The PDK used here is ASAP7 with modified .lib files: the timing, capacitance and power values were changed, while the .lef, .gds and wire RC files are unchanged. All results below are for the modified .lib, and differ from what the original PDK gives.

===== src/rtl/mesh_term_endpoint.sv =====
// mesh_term_endpoint: synthesizable terminal device for one mesh router port.
// TX FIFO feeds the router via pndng/popin; RX FSM pops router packets into an RX FIFO.
module mesh_term_fifo #(
  parameter int W = 40,
  parameter int D = 4
) (
  input  logic         clk,
  input  logic         reset,
  input  logic [W-1:0] din,
  input  logic         push,
  input  logic         pop,
  output logic [W-1:0] dout,
  output logic         not_empty,
  output logic         full
);
  localparam int AW = $clog2(D);
  logic [W-1:0] mem [D];
  logic [AW-1:0] rd_ptr, wr_ptr;
  logic [AW:0] cnt;
  logic do_pop, do_push;
  assign not_empty = cnt != '0;
  assign full = cnt == (AW+1)'(D);
  assign do_pop = pop && not_empty;
  // A push on a full FIFO is accepted only when the head leaves on the same edge
  assign do_push = push && (!full || do_pop);
  assign dout = not_empty ? mem[rd_ptr] : '0;
  always_ff @(posedge clk or posedge reset)
    if (reset) begin
      rd_ptr <= '0;
      wr_ptr <= '0;
      cnt <= '0;
    end else begin
      if (do_pop) rd_ptr <= rd_ptr + AW'(1);
      if (do_push) wr_ptr <= wr_ptr + AW'(1);
      cnt <= cnt + (AW+1)'(do_push) - (AW+1)'(do_pop);
    end
  always_ff @(posedge clk)
    if (do_push) mem[wr_ptr] <= din;
endmodule

module mesh_term_endpoint #(
  parameter int pckg_sz = 40,
  parameter int fifo_depth = 4,
  parameter int ROW_ID = 0,
  parameter int COL_ID = 1,
  parameter int CNT_W = 16
) (
  input  logic               clk,
  input  logic               reset,
  input  logic [pckg_sz-1:0] tx_data,
  input  logic               tx_push,
  output logic               tx_full,
  output logic [pckg_sz-1:0] data_out_i_in,
  output logic               pndng_i_in,
  input  logic               popin,
  input  logic [pckg_sz-1:0] data_out,
  input  logic               pndng,
  output logic               pop,
  output logic [pckg_sz-1:0] rx_data,
  output logic               rx_pndng,
  input  logic               rx_pop,
  output logic               misroute,
  output logic [CNT_W-1:0]   tx_cnt,
  output logic [CNT_W-1:0]   rx_cnt
);
  typedef enum logic [1:0] {IDLE, POP, SETTLE} state_t;
  state_t state, nxt;
  logic rx_full;
  logic tx_take;
  assign tx_take = popin && pndng_i_in;

  mesh_term_fifo #(.W(pckg_sz), .D(fifo_depth)) u_tx (
    .clk(clk), .reset(reset), .din(tx_data), .push(tx_push), .pop(popin),
    .dout(data_out_i_in), .not_empty(pndng_i_in), .full(tx_full)
  );

  mesh_term_fifo #(.W(pckg_sz), .D(fifo_depth)) u_rx (
    .clk(clk), .reset(reset), .din(data_out), .push(pop), .pop(rx_pop),
    .dout(rx_data), .not_empty(rx_pndng), .full(rx_full)
  );

  always_ff @(posedge clk or posedge reset)
    if (reset) state <= IDLE;
    else state <= nxt;

  // SETTLE gives the router a cycle to update pndng after each pop
  always_comb begin
    nxt = state;
    pop = 1'b0;
    nxt = state == IDLE ? ((pndng && !rx_full) ? POP : IDLE) :
          state == POP  ? SETTLE : IDLE;
    pop = state == POP;
  end

  always_ff @(posedge clk or posedge reset)
    if (reset) begin
      misroute <= 1'b0;
      tx_cnt <= '0;
      rx_cnt <= '0;
    end else begin
      misroute <= pop && (data_out[pckg_sz-9 -: 4] != 4'(ROW_ID) ||
                          data_out[pckg_sz-13 -: 4] != 4'(COL_ID));
      if (tx_take && ~&tx_cnt) tx_cnt <= tx_cnt + CNT_W'(1);
      if (pop && ~&rx_cnt) rx_cnt <= rx_cnt + CNT_W'(1);
    end
endmodule


===== config.mk =====
export PLATFORM = asap7
export DESIGN_NAME = mesh_term_endpoint
export DESIGN_NICKNAME = d
export VERILOG_FILES = /design/src/rtl/mesh_term_endpoint.sv
export SDC_FILE = /design/constraint.sdc
export NUM_CORES = 1
export LEC_CHECK = 0
export ABC_AREA = 1
export BUFFER_PORTS_ARGS = -buffer_cell BUFx2_ASAP7_75t_R
export CORE_ASPECT_RATIO = 1.25
export CORE_MARGIN = 1.5
export CORE_UTILIZATION = 50
export CORNER = TC
export DETAILED_ROUTE_END_ITERATION = 12
export GPL_TIMING_DRIVEN = 0
export PLACE_DENSITY_LB_ADDON = 0.15
export REMOVE_ABC_BUFFERS = 1
export SLEW_MARGIN = 25
export SYNTH_ARGS = -nofsm -noshare
export SYNTH_HDL_FRONTEND = slang
export SYNTH_SLANG_ARGS = --single-unit
export TC_NLDM_LIB_FILES = /design/modified/asap7sc7p5t_AO_RVT_TT_nldm_211120.lib /design/modified/asap7sc7p5t_INVBUF_RVT_TT_nldm_220122.lib /design/modified/asap7sc7p5t_OA_RVT_TT_nldm_211120.lib /design/modified/asap7sc7p5t_SIMPLE_RVT_TT_nldm_211120.lib /design/modified/asap7sc7p5t_SEQ_RVT_TT_nldm_220123.lib
export TNS_END_PERCENT = 20

===== constraint.sdc =====
# times in ps, capacitances in fF
create_clock -name clk -period 359 [get_ports clk]
set_input_delay 35.9 -clock clk [delete_from_list [all_inputs] [get_ports clk]]
set_output_delay 35.9 -clock clk [all_outputs]
set_load 2 [all_outputs]

===== asap7_excerpts/config.mk =====
# Some lines of asap7/config.mk
# The design's config.mk overrides what is set with ?=.
export DONT_USE_CELLS          = *x1p*_ASAP7* *xp*_ASAP7*
export DONT_USE_CELLS          += SDF* ICG*
export PLACE_DENSITY ?= 0.60
export MIN_ROUTING_LAYER       ?= M2
export MIN_CLK_ROUTING_LAYER   ?= M4
export MAX_ROUTING_LAYER       ?= M7

===== asap7_excerpts/tech.lef =====
# Some lines of asap7/lef/asap7_tech_1x_201209.lef
LAYER M1
  TYPE ROUTING ;
  DIRECTION VERTICAL ;
  PITCH 0.036 ;
  WIDTH 0.018 ;
END M1
LAYER M2
  TYPE ROUTING ;
  DIRECTION HORIZONTAL ;
  WIDTH 0.018 ;
  PITCH 0.045 0.036 ;
END M2
LAYER M3
  TYPE ROUTING ;
  DIRECTION VERTICAL ;
  PITCH 0.036 ;
  WIDTH 0.018 ;
END M3
LAYER M4
  TYPE ROUTING ;
  DIRECTION HORIZONTAL ;
  PITCH 0.048 ;
  WIDTH 0.024 ;
END M4
LAYER M5
  TYPE ROUTING ;
  DIRECTION VERTICAL ;
  PITCH 0.048 ;
  WIDTH 0.024 ;
END M5
LAYER M6
  TYPE ROUTING ;
  DIRECTION HORIZONTAL ;
  PITCH 0.064 ;
  WIDTH 0.032 ;
END M6
LAYER M7
  TYPE ROUTING ;
  DIRECTION VERTICAL ;
  PITCH 0.064 ;
  WIDTH 0.032 ;
  TYPE ROUTING ;
  DIRECTION VERTICAL ;
END M7
# Some lines of asap7/lef/asap7sc7p5t_28_R_1x_220121a.lef
SITE asap7sc7p5t
  CLASS CORE ;
  SIZE 0.054 BY 0.270 ;
END asap7sc7p5t

===== asap7_excerpts/setRC.tcl =====
# Some lines of asap7/setRC.tcl
# Resistance in kohm and capacitance in fF, per um of wire. Final timing uses extracted values instead.
set_layer_rc -layer M2 -resistance 4.62311E-02 -capacitance 1.84542E-01
set_layer_rc -layer M3 -resistance 3.63251E-02 -capacitance 1.53955E-01
set_layer_rc -layer M4 -resistance 2.03083E-02 -capacitance 1.89434E-01
set_layer_rc -layer M5 -resistance 1.93005E-02 -capacitance 1.71593E-01
set_layer_rc -layer M6 -resistance 1.18619E-02 -capacitance 1.76146E-01
set_layer_rc -layer M7 -resistance 1.25311E-02 -capacitance 1.47030E-01
set_wire_rc -signal -resistance 3.23151E-02 -capacitance 1.73323E-01
set_wire_rc -clock -resistance 5.13971E-02 -capacitance 1.44549E-01

===== asap7_excerpts/modified/cells.lib =====
/* Modified .lib (not the original ASAP7 values) */
/* An excerpt, not the whole library; the values are the modified ones that the flow read. Cells:
   for some kinds of gate, the type with the most instances after synthesis of run 1. It also covers
   part of the worst setup path after layout of run 1. Delay tables are given for some arcs of that
   path, cut to the rows and columns near its slews and loads. Where several tables fit an arc's
   edges, the slowest sets its delay; tables that set no delay on this path are left out. The other
   tables are samples, cut to their first index points. All files have the units and conditions of
   the first. Other cells, attributes and tables are omitted. */
/* /design/modified/asap7sc7p5t_AO_RVT_TT_nldm_211120.lib (modified) */
library (asap7sc7p5t_AO_RVT_TT_nldm_211120) {
  delay_model : table_lookup;
  capacitive_load_unit (1,ff);
  leakage_power_unit : "1pW";
  time_unit : "1ps";
  voltage_unit : "1V";
  nom_voltage : 0.7;
  lu_table_template (delay_template_7x7_x1) {
    variable_1 : input_net_transition;
    variable_2 : total_output_net_capacitance;
  }
  power_lut_template (power_template_7x7_x1) {
    variable_1 : input_transition_time;
    variable_2 : total_output_net_capacitance;
  }
  cell (AO21x1_ASAP7_75t_R) {
    area : 0.08748;
    leakage_power () {
      value : 127.4;
    }
    pin (Y) {
      direction : output;
      function : "(A1 * A2) + (B)";
      timing () {
        related_pin : "B";
        timing_sense : positive_unate;
        timing_type : combinational;
        when : "(!A1 * A2)";
        cell_fall (delay_template_7x7_x1) {
          index_1 ("10, 20, 40");
          index_2 ("0.72, 1.44, 2.88");
          values ( \
            "25.3672, 28.8764, 34.9294", \
            "28.31, 31.7959, 37.8589", \
            "33.283, 36.8864, 43.0479" \
          );
        }
      }
      internal_power () {
        related_pin : "B";
        when : "(!A1 * !A2)";
        rise_power (power_template_7x7_x1) {
          index_1 ("5, 10");
          index_2 ("0.72, 1.44");
          values ( \
            "0.0909648, 0.0946134", \
            "0.0872208, 0.0906633" \
          );
        }
      }
    }
    pin (A1) {
      direction : input;
      capacitance : 0.45038;
    }
    pin (A2) {
      direction : input;
      capacitance : 0.461716;
    }
    pin (B) {
      direction : input;
      capacitance : 0.462297;
    }
  }
  cell (AOI21x1_ASAP7_75t_R) {
    area : 0.11664;
    pin (Y) {
      direction : output;
      function : "(!A1 * !B) + (!A2 * !B)";
      timing () {
        related_pin : "A2";
        timing_sense : negative_unate;
        timing_type : combinational;
        cell_rise (delay_template_7x7_x1) {
          index_1 ("10, 20, 40");
          index_2 ("1.44, 2.88");
          values ( \
            "16.662, 23.1112", \
            "19.7452, 26.2398", \
            "24.5595, 32.0146" \
          );
        }
      }
    }
    pin (A1) {
      direction : input;
      capacitance : 0.901141;
    }
    pin (A2) {
      direction : input;
      capacitance : 0.780264;
    }
    pin (B) {
      direction : input;
      capacitance : 0.91884;
    }
  }
}
/* /design/modified/asap7sc7p5t_INVBUF_RVT_TT_nldm_220122.lib (modified) */
library (asap7sc7p5t_INVBUF_RVT_TT_nldm_211120) {
  lu_table_template (delay_template_7x7_x1) {
    variable_1 : input_net_transition;
    variable_2 : total_output_net_capacitance;
  }
  cell (BUFx2_ASAP7_75t_R) {
    area : 0.0729;
    leakage_power () {
      value : 236.017;
    }
    pin (Y) {
      direction : output;
      function : "A";
    }
    pin (A) {
      direction : input;
      capacitance : 0.427423;
    }
  }
  cell (BUFx6f_ASAP7_75t_R) {
    area : 0.1458;
    pin (Y) {
      direction : output;
      function : "A";
      timing () {
        related_pin : "A";
        timing_sense : positive_unate;
        timing_type : combinational;
        cell_fall (delay_template_7x7_x1) {
          index_1 ("20, 40");
          index_2 ("5.76, 11.52");
          values ( \
            "23.7137, 27.5192", \
            "29.8983, 33.836" \
          );
        }
      }
    }
    pin (A) {
      direction : input;
      capacitance : 0.962296;
    }
  }
  cell (INVx1_ASAP7_75t_R) {
    area : 0.04374;
    leakage_power () {
      value : 51.1588;
    }
    pin (Y) {
      direction : output;
      function : "!A";
      timing () {
        related_pin : "A";
        timing_sense : negative_unate;
        timing_type : combinational;
        cell_rise (delay_template_7x7_x1) {
          index_1 ("5, 10, 20");
          index_2 ("0.72, 1.44, 2.88");
          values ( \
            "11.6731, 16.6317, 26.3226", \
            "14.7019, 19.6309, 29.2588", \
            "19.5925, 25.8039, 35.7682" \
          );
        }
      }
    }
    pin (A) {
      direction : input;
      capacitance : 0.619928;
    }
  }
}
/* /design/modified/asap7sc7p5t_OA_RVT_TT_nldm_211120.lib (modified) */
library (asap7sc7p5t_OA_RVT_TT_nldm_211120) {
  lu_table_template (delay_template_7x7_x1) {
    variable_1 : input_net_transition;
    variable_2 : total_output_net_capacitance;
  }
  cell (OAI21x1_ASAP7_75t_R) {
    area : 0.11664;
    leakage_power () {
      value : 177.908;
    }
    pin (Y) {
      direction : output;
      function : "(!A1 * !A2) + (!B)";
      timing () {
        related_pin : "A1";
        timing_sense : negative_unate;
        timing_type : combinational;
        cell_rise (delay_template_7x7_x1) {
          index_1 ("5, 10, 20");
          index_2 ("0.72, 1.44");
          values ( \
            "12.9145, 16.4767", \
            "14.8107, 18.4088", \
            "18.744, 22.5287" \
          );
        }
      }
    }
    pin (A1) {
      direction : input;
      capacitance : 1.25701;
    }
    pin (A2) {
      direction : input;
      capacitance : 1.07632;
    }
    pin (B) {
      direction : input;
      capacitance : 1.41328;
    }
  }
}
/* /design/modified/asap7sc7p5t_SIMPLE_RVT_TT_nldm_211120.lib (modified) */
library (asap7sc7p5t_SIMPLE_RVT_TT_nldm_211120) {
  lu_table_template (delay_template_7x7_x1) {
    variable_1 : input_net_transition;
    variable_2 : total_output_net_capacitance;
  }
  power_lut_template (power_template_7x7_x1) {
    variable_1 : input_transition_time;
    variable_2 : total_output_net_capacitance;
  }
  cell (AND3x1_ASAP7_75t_R) {
    area : 0.08748;
    leakage_power () {
      value : 124.942;
    }
    pin (Y) {
      direction : output;
      function : "(A * B * C)";
      timing () {
        related_pin : "A";
        timing_sense : positive_unate;
        timing_type : combinational;
        cell_rise (delay_template_7x7_x1) {
          index_1 ("5, 10");
          index_2 ("0.72, 1.44");
          values ( \
            "19.9319, 23.3739", \
            "21.1111, 24.5961" \
          );
        }
      }
    }
    pin (A) {
      direction : input;
      capacitance : 0.666423;
    }
    pin (B) {
      direction : input;
      capacitance : 0.624907;
    }
    pin (C) {
      direction : input;
      capacitance : 0.624088;
    }
  }
  cell (FAx1_ASAP7_75t_R) {
    area : 0.20412;
    leakage_power () {
      value : 392.55;
    }
    pin (CON) {
      direction : output;
      function : "(!A * !B) + (!A * !CI) + (!B * !CI)";
      timing () {
        related_pin : "A";
        timing_sense : negative_unate;
        timing_type : combinational;
        cell_rise (delay_template_7x7_x1) {
          index_1 ("5, 10, 20");
          index_2 ("0.72, 1.44, 2.88");
          values ( \
            "21.3722, 27.6417, 40.1121", \
            "23.1525, 29.4818, 41.9368", \
            "26.338, 32.6593, 45.164" \
          );
        }
      }
    }
    pin (SN) {
      direction : output;
      function : "(A * B * !CI) + (A * !B * CI) + (!A * B * CI) + (!A * !B * !CI)";
    }
    pin (A) {
      direction : input;
      capacitance : 1.58946;
    }
    pin (B) {
      direction : input;
      capacitance : 1.73714;
    }
    pin (CI) {
      direction : input;
      capacitance : 1.30018;
    }
  }
  cell (NAND2x1_ASAP7_75t_R) {
    area : 0.08748;
    leakage_power () {
      value : 112.22;
    }
    pin (Y) {
      direction : output;
      function : "(!A) + (!B)";
      timing () {
        related_pin : "A";
        timing_sense : negative_unate;
        timing_type : combinational;
        cell_rise (delay_template_7x7_x1) {
          index_1 ("5, 10");
          index_2 ("0.72, 1.44, 2.88");
          values ( \
            "13.3865, 17.2103, 24.6684", \
            "15.5993, 19.5487, 26.9819" \
          );
        }
      }
    }
    pin (A) {
      direction : input;
      capacitance : 1.16842;
    }
    pin (B) {
      direction : input;
      capacitance : 1.16859;
    }
  }
  cell (NOR2x1_ASAP7_75t_R) {
    area : 0.08748;
    leakage_power () {
      value : 130.48;
    }
    pin (Y) {
      direction : output;
      function : "(!A * !B)";
      timing () {
        related_pin : "A";
        timing_sense : negative_unate;
        timing_type : combinational;
        cell_rise (delay_template_7x7_x1) {
          index_1 ("5, 10, 20");
          index_2 ("0.72, 1.44, 2.88");
          values ( \
            "11.3953, 14.84, 21.6263", \
            "13.2414, 16.7134, 23.5349", \
            "16.1725, 20.0359, 26.894" \
          );
        }
      }
      internal_power () {
        related_pin : "B";
        rise_power (power_template_7x7_x1) {
          index_1 ("5, 10");
          index_2 ("0.72, 1.44");
          values ( \
            "0.200711, 0.204645", \
            "0.194348, 0.200401" \
          );
        }
      }
    }
    pin (A) {
      direction : input;
      capacitance : 0.931265;
    }
    pin (B) {
      direction : input;
      capacitance : 0.945977;
    }
  }
  cell (OR4x1_ASAP7_75t_R) {
    area : 0.10206;
    leakage_power () {
      value : 159.888;
    }
    pin (Y) {
      direction : output;
      function : "(A) + (B) + (C) + (D)";
      timing () {
        related_pin : "A";
        timing_sense : positive_unate;
        timing_type : combinational;
        cell_rise (delay_template_7x7_x1) {
          index_1 ("5, 10, 20");
          index_2 ("0.72, 1.44, 2.88");
          values ( \
            "15.1161, 18.5497, 25.0714", \
            "17.0144, 20.4317, 26.9595", \
            "20.2791, 23.6984, 30.2347" \
          );
        }
      }
    }
    pin (A) {
      direction : input;
      capacitance : 0.709448;
    }
    pin (B) {
      direction : input;
      capacitance : 0.656707;
    }
    pin (C) {
      direction : input;
      capacitance : 0.651855;
    }
    pin (D) {
      direction : input;
      capacitance : 0.675006;
    }
  }
  cell (TIEHIx1_ASAP7_75t_R) {
    area : 0.04374;
    leakage_power () {
      value : 1.06097;
    }
    pin (H) {
      direction : output;
      function : "1";
    }
  }
  cell (XOR2x2_ASAP7_75t_R) {
    area : 0.16038;
    leakage_power () {
      value : 349.371;
    }
    pin (Y) {
      direction : output;
      function : "(A * !B) + (!A * B)";
      timing () {
        related_pin : "A";
        timing_sense : positive_unate;
        timing_type : combinational;
        when : "!B";
        cell_rise (delay_template_7x7_x1) {
          index_1 ("5, 10");
          index_2 ("1.44, 2.88");
          values ( \
            "20.3816, 23.8383", \
            "21.449, 24.9032" \
          );
        }
      }
    }
    pin (A) {
      direction : input;
      capacitance : 0.773503;
    }
    pin (B) {
      direction : input;
      capacitance : 0.816506;
    }
  }
}
/* /design/modified/asap7sc7p5t_SEQ_RVT_TT_nldm_220123.lib (modified) */
library (asap7sc7p5t_SEQ_RVT_TT_nldm_220123) {
  lu_table_template (delay_template_7x7) {
    variable_1 : input_net_transition;
    variable_2 : total_output_net_capacitance;
  }
  power_lut_template (passive_power_template_7x1) {
    variable_1 : input_transition_time;
  }
  cell (DFFASRHQNx1_ASAP7_75t_R) {
    area : 0.37908;
    pin (QN) {
      direction : output;
      function : "IQN";
      timing () {
        related_pin : "CLK";
        timing_sense : non_unate;
        timing_type : rising_edge;
        cell_fall (delay_template_7x7) {
          index_1 ("5, 10, 20");
          index_2 ("1.44, 2.88");
          values ( \
            "52.3197, 60.4945", \
            "53.8721, 62.0509", \
            "56.8952, 65.0756" \
          );
        }
      }
    }
    pin (CLK) {
      direction : input;
      capacitance : 0.476786;
    }
    pin (D) {
      direction : input;
      capacitance : 0.578529;
    }
    pin (RESETN) {
      direction : input;
      capacitance : 0.761984;
    }
    pin (SETN) {
      direction : input;
      capacitance : 1.11183;
    }
    ff (IQN,IQNN) {
      clear : "!SETN";
      clocked_on : "CLK";
      next_state : "!D";
      preset : "!RESETN";
    }
  }
  cell (DFFHQNx1_ASAP7_75t_R) {
    area : 0.2916;
    leakage_power () {
      value : 356.092;
    }
    pin (QN) {
      direction : output;
      function : "IQN";
    }
    pin (CLK) {
      direction : input;
      capacitance : 0.488978;
      internal_power () {
        when : "(!D * !QN)";
        fall_power (passive_power_template_7x1) {
          index_1 ("5, 10, 20");
          values ( \
            "0.814849, 0.809975, 0.801599" \
          );
        }
      }
    }
    pin (D) {
      direction : input;
      capacitance : 0.575587;
    }
    ff (IQN,IQNN) {
      clocked_on : "CLK";
      next_state : "!D";
    }
  }
}

The following results are with the modified .lib, not the original.
# Word-level counts from Yosys, hierarchy flattened
# Memories as Yosys holds them, arrays and structs flattened.
# Index checks and enable logic that the tools add are counted.
totals:
  mem_bits_rw: 320
  n_memories: 2
  elab_cells: 56
  output_inout_bits: 117
  reg_bits: 49
  inputBits: 86
op_classes:
  reduce_logical: 21
  mux: 9
  n_eq_ne: 4
  add_sub_neg: 10
memory_table:
  columns: ["memory", "words", "width", "rd", "rd_clocked_by_memory_dff", "write_ports", "line", "source"]
  rows:
  - ["u_rx.mem", 4, 40, 1, 0, 1, "17", "logic [W-1:0] mem [D];"]
  - ["u_tx.mem", 4, 40, 1, 0, 1, "17", null]
ops:
  columns: ["operator", "count"]
  rows:
  - ["$mux 40", 2]
  - ["$add 16x1->16 const B", 2]
  - ["$reduce_and 16->1", 2]
  - ["$add 2x1->2 const B", 4]
  - ["$logic_and 1x1->1", 8]
  - ["$add 3x1->3", 2]
  - ["$eq 3x3->1 const B", 2]
  - ["$reduce_bool 3->1", 2]
  - ["$sub 3x1->3", 2]
  - ["$mux 1", 5]
  - ["$logic_not 1->1", 4]
  - ["$mux 2", 2]
  - ["$ne 4x1->1 const B", 1]
  - ["$reduce_bool 4->1", 1]
  - ["$logic_or 1x1->1", 3]
  - ["$eq 2x1->1 const B", 1]
  - ["$logic_not 2->1", 1]

# Logic depth before layout (Yosys ltp)
# Gate-level depths: netlist of run 1.
logic_depth:
  depth_word: 6
  ltp_mapped: 9
  depth_no_buf: 8

# Hierarchy
# A second synthesis of run 1 with hierarchy kept.
unflattened:
  hier_cells: 2338
  area_unflattened_um2: 287.518
modules_own_cells:
  columns: ["mod", "n_inst", "area_per_inst_um2", "cells_each", "seq_area_each_um2"]
  rows:
  - ["mesh_term_fifo at u_rx", 1, 131.614, 1099, 49.310]
  - ["mesh_term_fifo at u_tx", 1, 124.076, 1005, 49.310]
  - ["mesh_term_endpoint", 1, 31.828, 234, 13.268]

# Worst setup path after synthesis of run 1
# No wires, ideal clock.
synth_timing:
  kind: "register to register"
  startpoint: "reg u_rx.cnt[1]"
  endpoint: "reg u_rx.cnt[1]"
  synth_period_minus_slack_ps: 319.7
  required_time_ps: 334.4
  setup_ps: 24.6
  path_slack_ps: 39.3
  stages_incl_launch_ff: 10
  path_buffers: 1
  arrival_time_ps: 295.1
  cell_sequence: "DFFASRHQNx1 AND3x1 BUFx2 NOR2x1 AND2x2 INVx1 OAI21x1 AND2x2 FAx1 INVx1"
synth_between:
  elab_chain_len: 6
  word_cells_on_any_way: 8
  cone_classes: "add/sub (2); eq/ne (1); reduce/logical (5)"
synth_lines:
  columns: ["element", "line", "source"]
  rows:
  - ["start, declared", "19", "logic [AW:0] cnt;"]
  - ["start signal, assigned", "35", "cnt <= cnt + (AW+1)'(do_push) - (AW+1)'(do_pop);"]
  - ["$eq 3x3->1 / $reduce_bool 3->1 (equally long branches)", "22, 21", null]
  - ["$logic_not 1->1 / $logic_and 1x1->1 (equally long branches)", "25, 23", null]
  - ["$logic_or 1x1->1", "25", "assign do_push = push && (!full || do_pop);"]
  - ["$logic_and 1x1->1", "25", null]
  - ["$add 3x1->3", "35", null]
  - ["$sub 3x1->3 *", "35", null]
# Mark *: on every way between the ends. The rest lies on a longest branch, timed or not.
# A chain may end at the register's enable or synchronous reset.

# Worst setup path after layout of run 1
layout_timing:
  startpoint: "reg u_rx.rd_ptr[0]"
  endpoint: "out rx_data[21]"
layout_between:
  elab_chain_len: 2
layout_lines:
  columns: ["element", "line", "source"]
  rows:
  - ["start, declared", "18", "logic [AW-1:0] rd_ptr, wr_ptr;"]
  - ["start signal, assigned", "33", "if (do_pop) rd_ptr <= rd_ptr + AW'(1);"]
  - ["$mem_v2 4x40", null, null]
  - ["$mux 40", "26", "assign dout = not_empty ? mem[rd_ptr] : '0;"]
  - ["end, declared", "59", "output logic [pckg_sz-1:0] rx_data,"]
# Every way passes these cells.

# The excerpt's cells in the synthesized netlist of run 1
synth_cells_by_type:
  columns: ["cell", "count", "total_area_um2"]
  rows:
  - ["AO21x1", 560, 48.989]
  - ["DFFHQNx1", 320, 93.312]
  - ["NOR2x1", 264, 23.095]
  - ["AOI21x1", 190, 22.162]
  - ["BUFx2", 108, 7.873]
  - ["AND3x1", 106, 9.273]
  - ["INVx1", 94, 4.112]
  - ["DFFASRHQNx1", 49, 18.575]
  - ["BUFx6f", 28, 4.082]
  - ["XOR2x2", 16, 2.566]
  - ["NAND2x1", 6, 0.525]
  - ["FAx1", 2, 0.408]
  - ["OAI21x1", 2, 0.233]
  - ["OR4x1", 2, 0.204]
  - ["TIEHIx1", 1, 0.044]
  - ["other types (13)", 89, 9.360]
  - ["total", 1837, 244.813]

# Cell delays on the worst setup path of the routed design of run 1
# With extracted wires. A load is pins plus wire; the timer also models wire resistance, so a delay can differ from the table's value at that load.
layout_launch:
  kind: "register to output"
  launch_clk_at_ps: 88.8
layout_arcs:
  columns: ["cell", "pins", "edges", "wire_delay_in_ps", "input_slew_ps", "output_load_fF", "arc_delay_ps", "t_out_ps"]
  rows:
  - ["DFFASRHQNx1", "CLK -> QN", "rise -> fall", 0.0, 15.5, 1.68, 56.9, 145.6]
  - ["BUFx6f", "A -> Y", "fall -> fall", 0.1, 26.7, 10.54, 28.2, 174.0]
  - ["BUFx12f", "A -> Y", "fall -> fall", 0.8, 19.0, 4.63, 20.9, 195.7]
  - ["BUFx12f", "A -> Y", "fall -> fall", 0.6, 8.2, 10.96, 17.5, 213.8]
  - ["AO21x1", "B -> Y", "fall -> fall", 4.3, 19.4, 0.64, 27.7, 245.9]
  - ["AO21x1", "B -> Y", "fall -> fall", 0.1, 10.7, 0.93, 26.6, 272.5]
  - ["AOI21x1", "A2 -> Y", "fall -> rise", 0.1, 13.0, 2.16, 20.7, 293.3]
  - ["BUFx3", "A -> Y", "rise -> rise", 0.6, 31.7, 2.24, 25.0, 318.8]
layout_capture:
  arrival_time_ps: 319.1
  required_time_ps: 323.1
  path_slack_ps: 4.0

The following results are with the modified .lib, not the original.
==> results of run 1 <==
[state kept, by name (all words and copies together), names as in the netlist]
register,count
u_rx.wr_ptr,2
u_tx.rd_ptr,2
state,2
u_rx.rd_ptr,2
misroute,1
u_tx.wr_ptr,2
u_tx.cnt,3
rx_cnt,16
tx_cnt,16
u_tx.mem,160
u_rx.cnt,3
u_rx.mem,160
[power groups by stage]
| stage | sequential, W | combinational (W) | clock, W |
|---|---|---|---|
| 2_1_floorplan | 0.00365 | 0.00239 | 0 |
| 3_3_place_gp | 0.00372 | 0.00303 | 0 |
| 3_5_place_dp | 0.00364 | 0.00359 | 0 |
| 4_1_cts | 0.00356 | 0.00380 | 0.00131 |
| 5_1_grt | 0.00360 | 0.00427 | 0.00134 |
| 6_report | 0.00356 | 0.00408 | 0.00129 |
[area by class of cell]
type	instances	area, um2
fillers	2537	184
multi-input cells	1222	116
flip-flops and latches	369	112
repair buffers	510	50.3
clock buffers	34	9.99
well taps	182	5.31
inverters	102	5.06
tie cells	49	2.14
clock inverters	10	0.612
repair inverters	2	0.160
[cell usage in the layout, fill, tap and decap left out, drive strengths merged]
| cell | Yosys | routed |
|---|---|---|
| FA | 2 | 2 |
| DFFHQN | 320 | 320 |
| BUF | 143 | 544 |
| AO31 | 4 | 4 |
| OA21 | 1 | 1 |
| AO21 | 560 | 560 |
| AND3 | 109 | 109 |
| AOI21 | 190 | 190 |
| NOR2 | 280 | 280 |
| TIEHI | 1 | 49 |
| INV | 102 | 114 |
| OR2 | 2 | 2 |
| XOR2 | 16 | 16 |
| OR4 | 2 | 2 |
| DFFASRHQN | 49 | 49 |
| AND4 | 3 | 3 |
| AND2 | 45 | 45 |
| NAND2 | 6 | 6 |
| OAI21 | 2 | 2 |
[per-layer routing]
layer	vias up	global-route usage (%)
M7	-	0
M6	0	0
M5	0	1.69
M4	136	2.70
M3	878	21.1
M2	9643	22.1
M1	6994	-
[repair_timing]
action	4_1_cts	5_1_grt
setup buffers	18	20
pin swaps	3	31
endpoints found under the setup margin	182	145
hold buffers	167	0
gates cloned	1	12
gates resized for setup	26	90
endpoints found under the hold margin	313	0
[path summary, 6_finish.rpt]
check	start	end	slack (ps)	cells past startpoint
worst max-delay path	u_rx.rd_ptr[0]$_DFFE_PP0P_	rx_data[21]	4	7
worst min-delay path	popin	u_tx.cnt[0]$_DFF_PP0_	4	4
worst max register to register	u_tx.cnt[2]$_DFF_PP0_	u_tx.mem[0][14]$_DFFE_PP_	11	9
worst min register to register	u_rx.mem[0][8]$_DFFE_PP_	u_rx.mem[0][8]$_DFFE_PP_	48	1
max in group asynchronous	reset	tx_cnt[9]$_DFFE_PP0P_	257	6
min in group asynchronous	reset	rx_cnt[10]$_DFFE_PP0P_	5	4
[worst min-delay path: stages]
cell     delay, ps
BUFx2           14
BUFx2           19
OAI21x1         13
XOR2x2          24
[kinds of logic (layout without fill, tap and decap cells)]
| group | count (synthesis) | in the layout | share of synthesized area [%] |
|---|---|---|---|
| xor gates and xnor gates | 16 | 16 | 1.05 |
| DFF | 369 | 369 | 45.7 |
| AOI/OAI and AO/OA | 757 | 757 | 29.6 |
| buffers and inverters | 245 | 658 | 7.03 |
| adders and majority gates | 2 | 2 | 0.167 |
| other | 1 | 49 | 0.0179 |
| and+or+nand+nor | 447 | 447 | 16.5 |
[through the flow]
stage                     cells  setup TNS, ps  setup slack [ps]  power [W]  utilization (%)
after floorplan            1742        -111393              -426    0.00604                -
after global placement     2126        -189327              -751    0.00675             52.4
after detailed placement   2220          -1366             -41.6    0.00723             55.5
after CTS                  2449          -2.79             -1.10    0.00866             60.9
after global routing       2480           -259             -9.22    0.00920             62.1
final                      2480              0              4.05    0.00894             62.1
==> metrics.cfg, run 1 <==
[worst_setup_path]
arrival_ps = 319
end_kind = primary output
path_class = reg2out
cp-start-kind = register
cp_top_family = buffers and inverters
crit_buf_inv = 4
max_stage_delay_ps = 57
crit_chain = BUFx6f, BUFx12f, BUFx12f, AO21x1, AO21x1, AOI21x1, BUFx3
cp_slowest_cell = DFFASRHQNx1
crit_fanout = 13
cp.required_ps = 323

[sta]
max_clock_freq_mhz = 2820
tightest_slew_ps = 214
skew_ps = 8.73
slew_headroom_pct = 33.1
holdWs_ps = 3.67
finalCritPeriodShare_pct = 98.9
rsz0062_at_grt = true
finalCriticalPeriod_ps = 355
setup_violations = 0
drv_slew = 0
final-hold-violation-count = 0

[floorplan]
fp.dieW_um = 22.8
rows = 91
ioPinCount = 203
die_y_um = 27.7
die_area_um2 = 632
core_um2 = 486
initial_core_util_pct = 50.4

[global_routing]
grt_max_degree = 42
grt_pass1_vias = 16600
grt_usage_pct = 9.82
grt_overflow = 0
grt_pass1_wl_um = 8300

[logic_synthesis]
synth_common_cells = AO21x1 (560), DFFHQNx1 (320), NOR2x1 (264)
synthTopCellsByArea = DFFHQNx1 (38%), AO21x1 (20%), NOR2x1 (9.4%)
synthArstFlopShare_pct = 13.3
synth_cell_types = 28
yosys.area.top_type = DFFHQNx1
syn_inst = 1837
ys_ff_latch = 369
synth_top_area_share_pct = 38.1
dominantRegCellSynth = DFFHQNx1
avgSynthCellArea_um2 = 0.133
yosysSeqAreaShare_pct = 45.7
yosysMostFrequentCell = AO21x1
yosys_warnings = 1
netlist_area_um2 = 245

[routing]
detail_route.iter0.violations = 246
drt-total-wl_um = 5370
routedWlPerCell_um = 2.17
route.detailed.drc = 0
vias = 17700
m4_length_um = 525
m2Wirelength_um = 1990
ant_nets = 0
dr.pass1.iters = 3
top_layer_used = M5
wl_m3_um = 2720
drt-vias-per-instance = 7.12

[outcome]
outcome = finished, final reports clean

[finish]
drive_gt1_share_pct = 29.0
nets = 2368
synthToLayoutAreaGrowth_pct = 23.2
antenna_cells = 0
design_area_um2 = 302

[clock_tree]
cts_root_buf = BUFx8
cts.sinks = 369
clockBufferDepth = 3
cts_max_level = 1
insertion_delay_ps = 90
cts_tree = built
cts_buffers = 24
clk_pin_slew_worst_paths_ps = 16

[power_and_ir_drop]
clkPwrFrac_pct = 14.5
power_frac_seq_pct = 39.9
p_sw_w = 0.00251
intPower_w = 0.00642
p_comb_share_pct = 45.7
power_density_mw_per_mm2 = 29600
p_leak_nw = 386
vdd.ir_drop.worst_mv = 7.54
p_sw_share_pct = 28.1

[placed_design]
port-buffer-count = 202
place_congestion = 0.550
placement.cell_area_um2 = 270
dpl.hpwl_um = 3710

[job]
cap_violations = 0

[hold_path]
hold_path.class = in2reg

Note: power is estimated with default switching activity, not from simulation.
==> run 2, diff against run 1 <==
- GPL_ROUTABILITY_DRIVEN: unset -> 0
- MAX_ROUTING_LAYER: unset -> M5
The following results are with the modified .lib, not the original.
==> metrics.cfg, run 2 (synthesis results as in run 1) <==
[outcome]
outcome = complete, but fails checks  ; was finished, final reports clean
violations = negative setup slack

[routing]
dr.pass1.iters = 4  ; was 3
route.detailed.drc = 0  ; unchanged
drt-total-wl_um = 5370  ; about the same
m4_length_um = 495  ; was 525 um
routedWlPerCell_um = 2.16  ; was 2.17 um
ant_nets = 0  ; unchanged
m2Wirelength_um = 2040  ; was 1990 um
drt-vias-per-instance = 7.06  ; was 7.12
wl_m3_um = 2690  ; was 2720 um
vias = 17500  ; was 17700
detail_route.iter0.violations = 269  ; was 246

[sta]
rsz0062_at_grt = true  ; unchanged
finalCriticalPeriod_ps = 363  ; was 355 ps
holdWs_ps = 4.19  ; was 3.67 ps
setup_violations = 5  ; was 0
slew_headroom_pct = 33.1  ; about the same
skew_ps = 8.66  ; was 8.73 ps
tightest_slew_ps = 214  ; about the same
finalCritPeriodShare_pct = 101  ; was 98.9%
layout_setup_ws_ps = -3.74  ; was 4.05 ps
final-hold-violation-count = 0  ; unchanged
drv_slew = 0  ; unchanged
timing.setup.tns_ps = -10.5  ; was 0 ps
max_clock_freq_mhz = 2760  ; was 2820 MHz

[worst_setup_path]
r2r_cells = 9  ; unchanged
crit_chain = INVx4, BUFx16f, AO21x1, AO21x1, AOI21x1, BUFx3  ; was BUFx6f, BUFx12f, BUFx12f, AO21x1, AO21x1, AOI21x1, BUFx3
crit_fanout = 28  ; was 13
cp_slowest_cell = DFFASRHQNx1  ; unchanged
crit_top_cell = AO21x1
max_stage_delay_ps = 69  ; was 57 ps
cp-start-kind = register  ; unchanged
path_class = reg2out  ; unchanged
arrival_ps = 327  ; was 319 ps
cp.required_ps = 323  ; about the same
end_kind = primary output  ; unchanged

[clock_tree]
cts.sinks = 369  ; unchanged
clockBufferDepth = 3  ; unchanged
cts_max_level = 1  ; unchanged
cts_root_buf = BUFx8  ; unchanged
insertion_delay_ps = 90  ; about the same
clk_pin_slew_worst_paths_ps = 16  ; about the same
cts_buffers = 24  ; unchanged
cts_tree = built  ; unchanged

[finish]
final_common_cell = AO21x1  ; unchanged
reg_top3 = u_rx.mem: 160 flops, u_tx.mem: 160 flops  ; unchanged
mostFrequentLayoutCells = AO21x1 (560), DFFHQNx1 (320), BUFx2 (316)  ; was AO21x1 (560), DFFHQNx1 (320), BUFx2 (318)
synthToLayoutAreaGrowth_pct = 23.2  ; about the same
antenna_cells = 0  ; unchanged
nets = 2371  ; was 2368
drive_gt1_share_pct = 29.1  ; was 29.0%
fin_cells = 2483  ; was 2480

[placed_design]
dpl.hpwl_um = 3710  ; unchanged
place_inst = 2220  ; unchanged
port-buffer-count = 202  ; unchanged

[power_and_ir_drop]
power_frac_seq_pct = 39.9  ; about the same
intPower_w = 0.00642  ; about the same
p_sw_share_pct = 28.1  ; about the same
p_comb_share_pct = 45.6  ; was 45.7%
p_sw_w = 0.00251  ; about the same
total_power_w = 0.00893  ; was 0.00894 W
vdd.ir_drop.worst_mv = 7.56  ; was 7.54 mV
p_leak_nw = 387  ; was 386 nW
power_density_mw_per_mm2 = 29600  ; about the same
clkPwrFrac_pct = 14.5  ; about the same

[global_routing]
grt_max_degree = 42  ; unchanged
grt_usage_pct = 12.8  ; was 9.82%
grt_pass1_vias = 16600  ; about the same
grt_overflow = 0  ; unchanged
grt_pass1_wl_um = 8290  ; was 8300 um

[job]
cap_violations = 0  ; unchanged

[floorplan]
core_um2 = 486  ; unchanged
die_y_um = 27.7  ; unchanged
die_area_um2 = 632  ; unchanged
rows = 91  ; unchanged
fp.dieW_um = 22.8  ; unchanged
ioPinCount = 203  ; unchanged
initial_core_util_pct = 50.4  ; unchanged

[hold_path]
hold_path.class = in2reg  ; unchanged
holdPathStages = 4  ; unchanged

[run 2: worst paths after layout]
check                                                 from                    endpoint  slack, ps
worst max-delay path            u_tx.rd_ptr[0]$_DFFE_PP0P_           data_out_i_in[37]         -4
worst min-delay path                                 popin       u_tx.cnt[0]$_DFF_PP0_          4
worst max register to register       u_tx.cnt[2]$_DFF_PP0_   u_tx.mem[0][14]$_DFFE_PP_         12
worst min register to register    u_rx.mem[0][8]$_DFFE_PP_    u_rx.mem[0][8]$_DFFE_PP_         47
max in group asynchronous                            reset  u_tx.wr_ptr[0]$_DFFE_PP0P_        256
min in group asynchronous                            reset      rx_cnt[10]$_DFFE_PP0P_          5
[run 2: routing by layer]
layer | global-route usage, % | vias up | part of all wire (%)
M7 | - | - | 0
M6 | - | 0 | 0
M5 | 1.72 | 0 | 2.6
M4 | 2.54 | 124 | 9.2
M3 | 21.0 | 857 | 50
M2 | 22.3 | 9559 | 38
M1 | - | 7000 | -
[run 2: critical path: cells and delay by family (launching register included)]
kind,cells,cell delay [ps]
compound gates,3,80
buf+inv,3,73
flops,1,69
[run 2: layout make-up]
cell class,instances,area [um2]
Fill cell,2533,184
Multi-Input combinational cell,1222,116
Sequential cell,369,112
Timing Repair Buffer,514,50.4
Clock buffer,34,9.99
Tap cell,182,5.31
Inverter,102,4.99
Tie cell,49,2.14
Clock inverter,10,0.612
Timing Repair inverter,1,0.117
[run 2: timing repair]
item	CTS	global route
gates resized for setup	26	92
hold endpoints to repair	314	0
endpoints found under the setup margin	182	145
setup buffers	18	27
pin swaps	3	25
cloned	1	9
hold buffers	167	0
[run 2: per-stage QoR]
stage / util [%] / area [um2] / worst slack (ps)
4_1_cts: 60.9 / 296 / -1.25
3_3_place_gp: 52.4 / 254 / -752
2_1_floorplan: - / 234 / -426
5_1_grt: 62.1 / 302 / -14.1
3_5_place_dp: 55.5 / 270 / -41.8
6_report: 62.1 / 302 / -3.74
[run 2: power by group through the flow]
stage	clock network (W)	logic (W)	registers (W)
3_3_place_gp	0	0.00303	0.00372
2_1_floorplan	0	0.00239	0.00365
6_report	0.00129	0.00408	0.00356
3_5_place_dp	0	0.00359	0.00364
5_1_grt	0.00134	0.00426	0.00360
4_1_cts	0.00131	0.00380	0.00356
==> run 3, diff against run 2 <==
- CELL_PAD_IN_SITES_DETAIL_PLACEMENT: unset -> 1
- CELL_PAD_IN_SITES_GLOBAL_PLACEMENT: unset -> 2
- CORE_UTILIZATION: 50 -> 39
The following results are with the modified .lib, not the original.
==> metrics.cfg, run 3 (synthesis results as in run 1) <==
[sta]
tightest_slew_ps = 219  ; was 214 ps
timing.setup.tns_ps = -61.7  ; was -10.5 ps
holdWs_ps = 5.39  ; was 4.19 ps
layout_setup_ws_ps = -6.27  ; was -3.74 ps
final-hold-violation-count = 0  ; unchanged
finalCriticalPeriod_ps = 365  ; was 363 ps
drv_slew = 0  ; unchanged
rsz0062_at_grt = true  ; unchanged
skew_ps = 8.97  ; was 8.66 ps
slew_headroom_pct = 31.7  ; was 33.1%
max_clock_freq_mhz = 2740  ; was 2760 MHz
setup_violations = 25  ; was 5
finalCritPeriodShare_pct = 102  ; was 101%

[power_and_ir_drop]
intPower_w = 0.00646  ; was 0.00642 W
power_frac_seq_pct = 39.6  ; was 39.9%
p_sw_w = 0.00253  ; was 0.00251 W
total_power_w = 0.00899  ; was 0.00893 W
p_sw_share_pct = 28.1  ; about the same
power_density_mw_per_mm2 = 29700  ; was 29600 mW/mm2
p_leak_nw = 388  ; was 387 nW
vdd.ir_drop.worst_mv = 9.11  ; was 7.56 mV
clkPwrFrac_pct = 15.1  ; was 14.5%
p_comb_share_pct = 45.3  ; was 45.6%

[floorplan]
die_y_um = 31.0  ; was 27.7 um
ioPinCount = 203  ; unchanged
fp.dieW_um = 25.4  ; was 22.8 um
die_area_um2 = 788  ; was 632 um2
core_um2 = 622  ; was 486 um2
initial_core_util_pct = 39.4  ; was 50.4%
rows = 103  ; was 91

[worst_setup_path]
cp.required_ps = 323  ; about the same
end_kind = primary output  ; unchanged
crit_fanout = 7  ; was 28
cp-start-kind = register  ; unchanged
arrival_ps = 329  ; was 327 ps
path_class = reg2out  ; unchanged

[clock_tree]
cts_max_level = 1  ; unchanged
cts.sinks = 369  ; unchanged
cts_root_buf = BUFx8  ; unchanged
insertion_delay_ps = 91  ; was 90 ps
clk_pin_slew_worst_paths_ps = 17  ; was 16 ps
clockBufferDepth = 3  ; unchanged
cts_tree = built  ; unchanged
cts_buffers = 25  ; was 24

[routing]
vias = 17500  ; about the same
wl_m3_um = 3030  ; was 2690 um
route.detailed.drc = 0  ; unchanged
ant_nets = 0  ; unchanged
routedWlPerCell_um = 2.37  ; was 2.16 um
drt-total-wl_um = 5940  ; was 5370 um
dr.pass1.iters = 2  ; was 4
m4_length_um = 382  ; was 495 um
detail_route.iter0.violations = 226  ; was 269
drt-vias-per-instance = 6.99  ; was 7.06
m2Wirelength_um = 2390  ; was 2040 um

[outcome]
violations = negative setup slack  ; unchanged
outcome = complete, but fails checks  ; unchanged

[placed_design]
dpl.hpwl_um = 4140  ; was 3710 um
port-buffer-count = 202  ; unchanged
preCtsSetupSlack_ps = -45.2  ; was -41.8 ps

[global_routing]
grt_pass1_vias = 17600  ; was 16600
grt_max_degree = 42  ; unchanged
grt_pass1_wl_um = 9250  ; was 8290 um
grt_usage_pct = 11.7  ; was 12.8%
grt_overflow = 0  ; unchanged

[finish]
nets = 2366  ; was 2371
multiInputGateArea_um2 = 116  ; about the same
fill_cells = 4020  ; was 2533
regArea_um2 = 112  ; unchanged
drive_gt1_share_pct = 28.9  ; was 29.1%
synthToLayoutAreaGrowth_pct = 23.4  ; was 23.2%
antenna_cells = 0  ; unchanged
reg_top3 = u_rx.mem: 160 flops, u_tx.mem: 160 flops  ; unchanged
mostFrequentLayoutCells = AO21x1 (560), DFFHQNx1 (320), BUFx2 (307)  ; was AO21x1 (560), DFFHQNx1 (320), BUFx2 (316)
final_common_cell = AO21x1  ; unchanged

[hold_path]
hold_path.class = in2reg  ; unchanged

[job]
cap_violations = 0  ; unchanged

[run 3: changes by cell type in the layout (fill, tap and decap cells not counted), sizes merged]
cell	before	now
BUF	548	547
INV	113	108
[run 3: worst max-delay path: stages (launching register included)]
cell	delay (ps)
DFFASRHQNx1	56
BUFx6f	22
BUFx12f	19
INVx11	14
BUFx10	27
AO21x1	26
AO21x1	28
AOI21x1	16
BUFx3	22
[run 3: area by class of cell]
cell class,count,share of cell area (%)
Timing Repair Buffer,508,16.5
Clock buffer,39,3.56
Multi-Input combinational cell,1222,38.4
Sequential cell,369,37.0
Inverter,102,1.68
Tap cell,206,1.99
Clock inverter,5,0.121
Tie cell,49,0.709
Timing Repair inverter,1,0.0338
[run 3: stage by stage]
step	cell area (um2)	utilization [%]	std cells
final	302	48.6	2501
after global routing	302	48.6	2501
after detailed placement	272	43.7	2253
after floorplan	234	-	1742
after CTS	301	48.4	2500
after global placement	255	41.0	2150
[run 3: power groups by stage]
stage	logic [W]	registers, W	clock network, W
final	0.00407	0.00356	0.00136
after detailed placement	0.00367	0.00364	0
after CTS	0.00403	0.00356	0.00137
after global placement	0.00303	0.00373	0
after global routing	0.00428	0.00360	0.00140
after floorplan	0.00239	0.00365	0
[run 3: path summary, 6_finish.rpt]
check	cells past startpoint	slack, ps	to	start
min in group asynchronous	5	11	tx_cnt[7]$_DFFE_PP0P_	reset
setup reg to reg	11	12	u_rx.mem[3][5]$_DFFE_PP_	u_rx.cnt[2]$_DFF_PP0_
max in group asynchronous	5	313	rx_cnt[6]$_DFFE_PP0P_	reset
hold / removal	4	5	u_rx.cnt[0]$_DFF_PP0_	rx_pop
hold reg to reg	1	47	u_rx.mem[2][38]$_DFFE_PP_	u_rx.mem[2][38]$_DFFE_PP_
setup / recovery	8	-6	data_out_i_in[31]	u_tx.rd_ptr[0]$_DFFE_PP0P_
[run 3: timing repair]
item	in CTS	in global routing
resized for setup	73	42
cloned	6	0
setup buffers	28	3
hold buffers	169	0
setup endpoints to repair	116	142
pin swaps	11	15
endpoints found under the hold margin	339	0
[run 3: layer usage]
metal	vias up	GRT usage, %	part of all wire (%)
M1	6990	-	-
M2	9750	19.8	40
M3	612	19.7	51
M4	133	2.19	6.4
M5	0	1.52	2.3
M6	0	-	0
M7	-	-	0
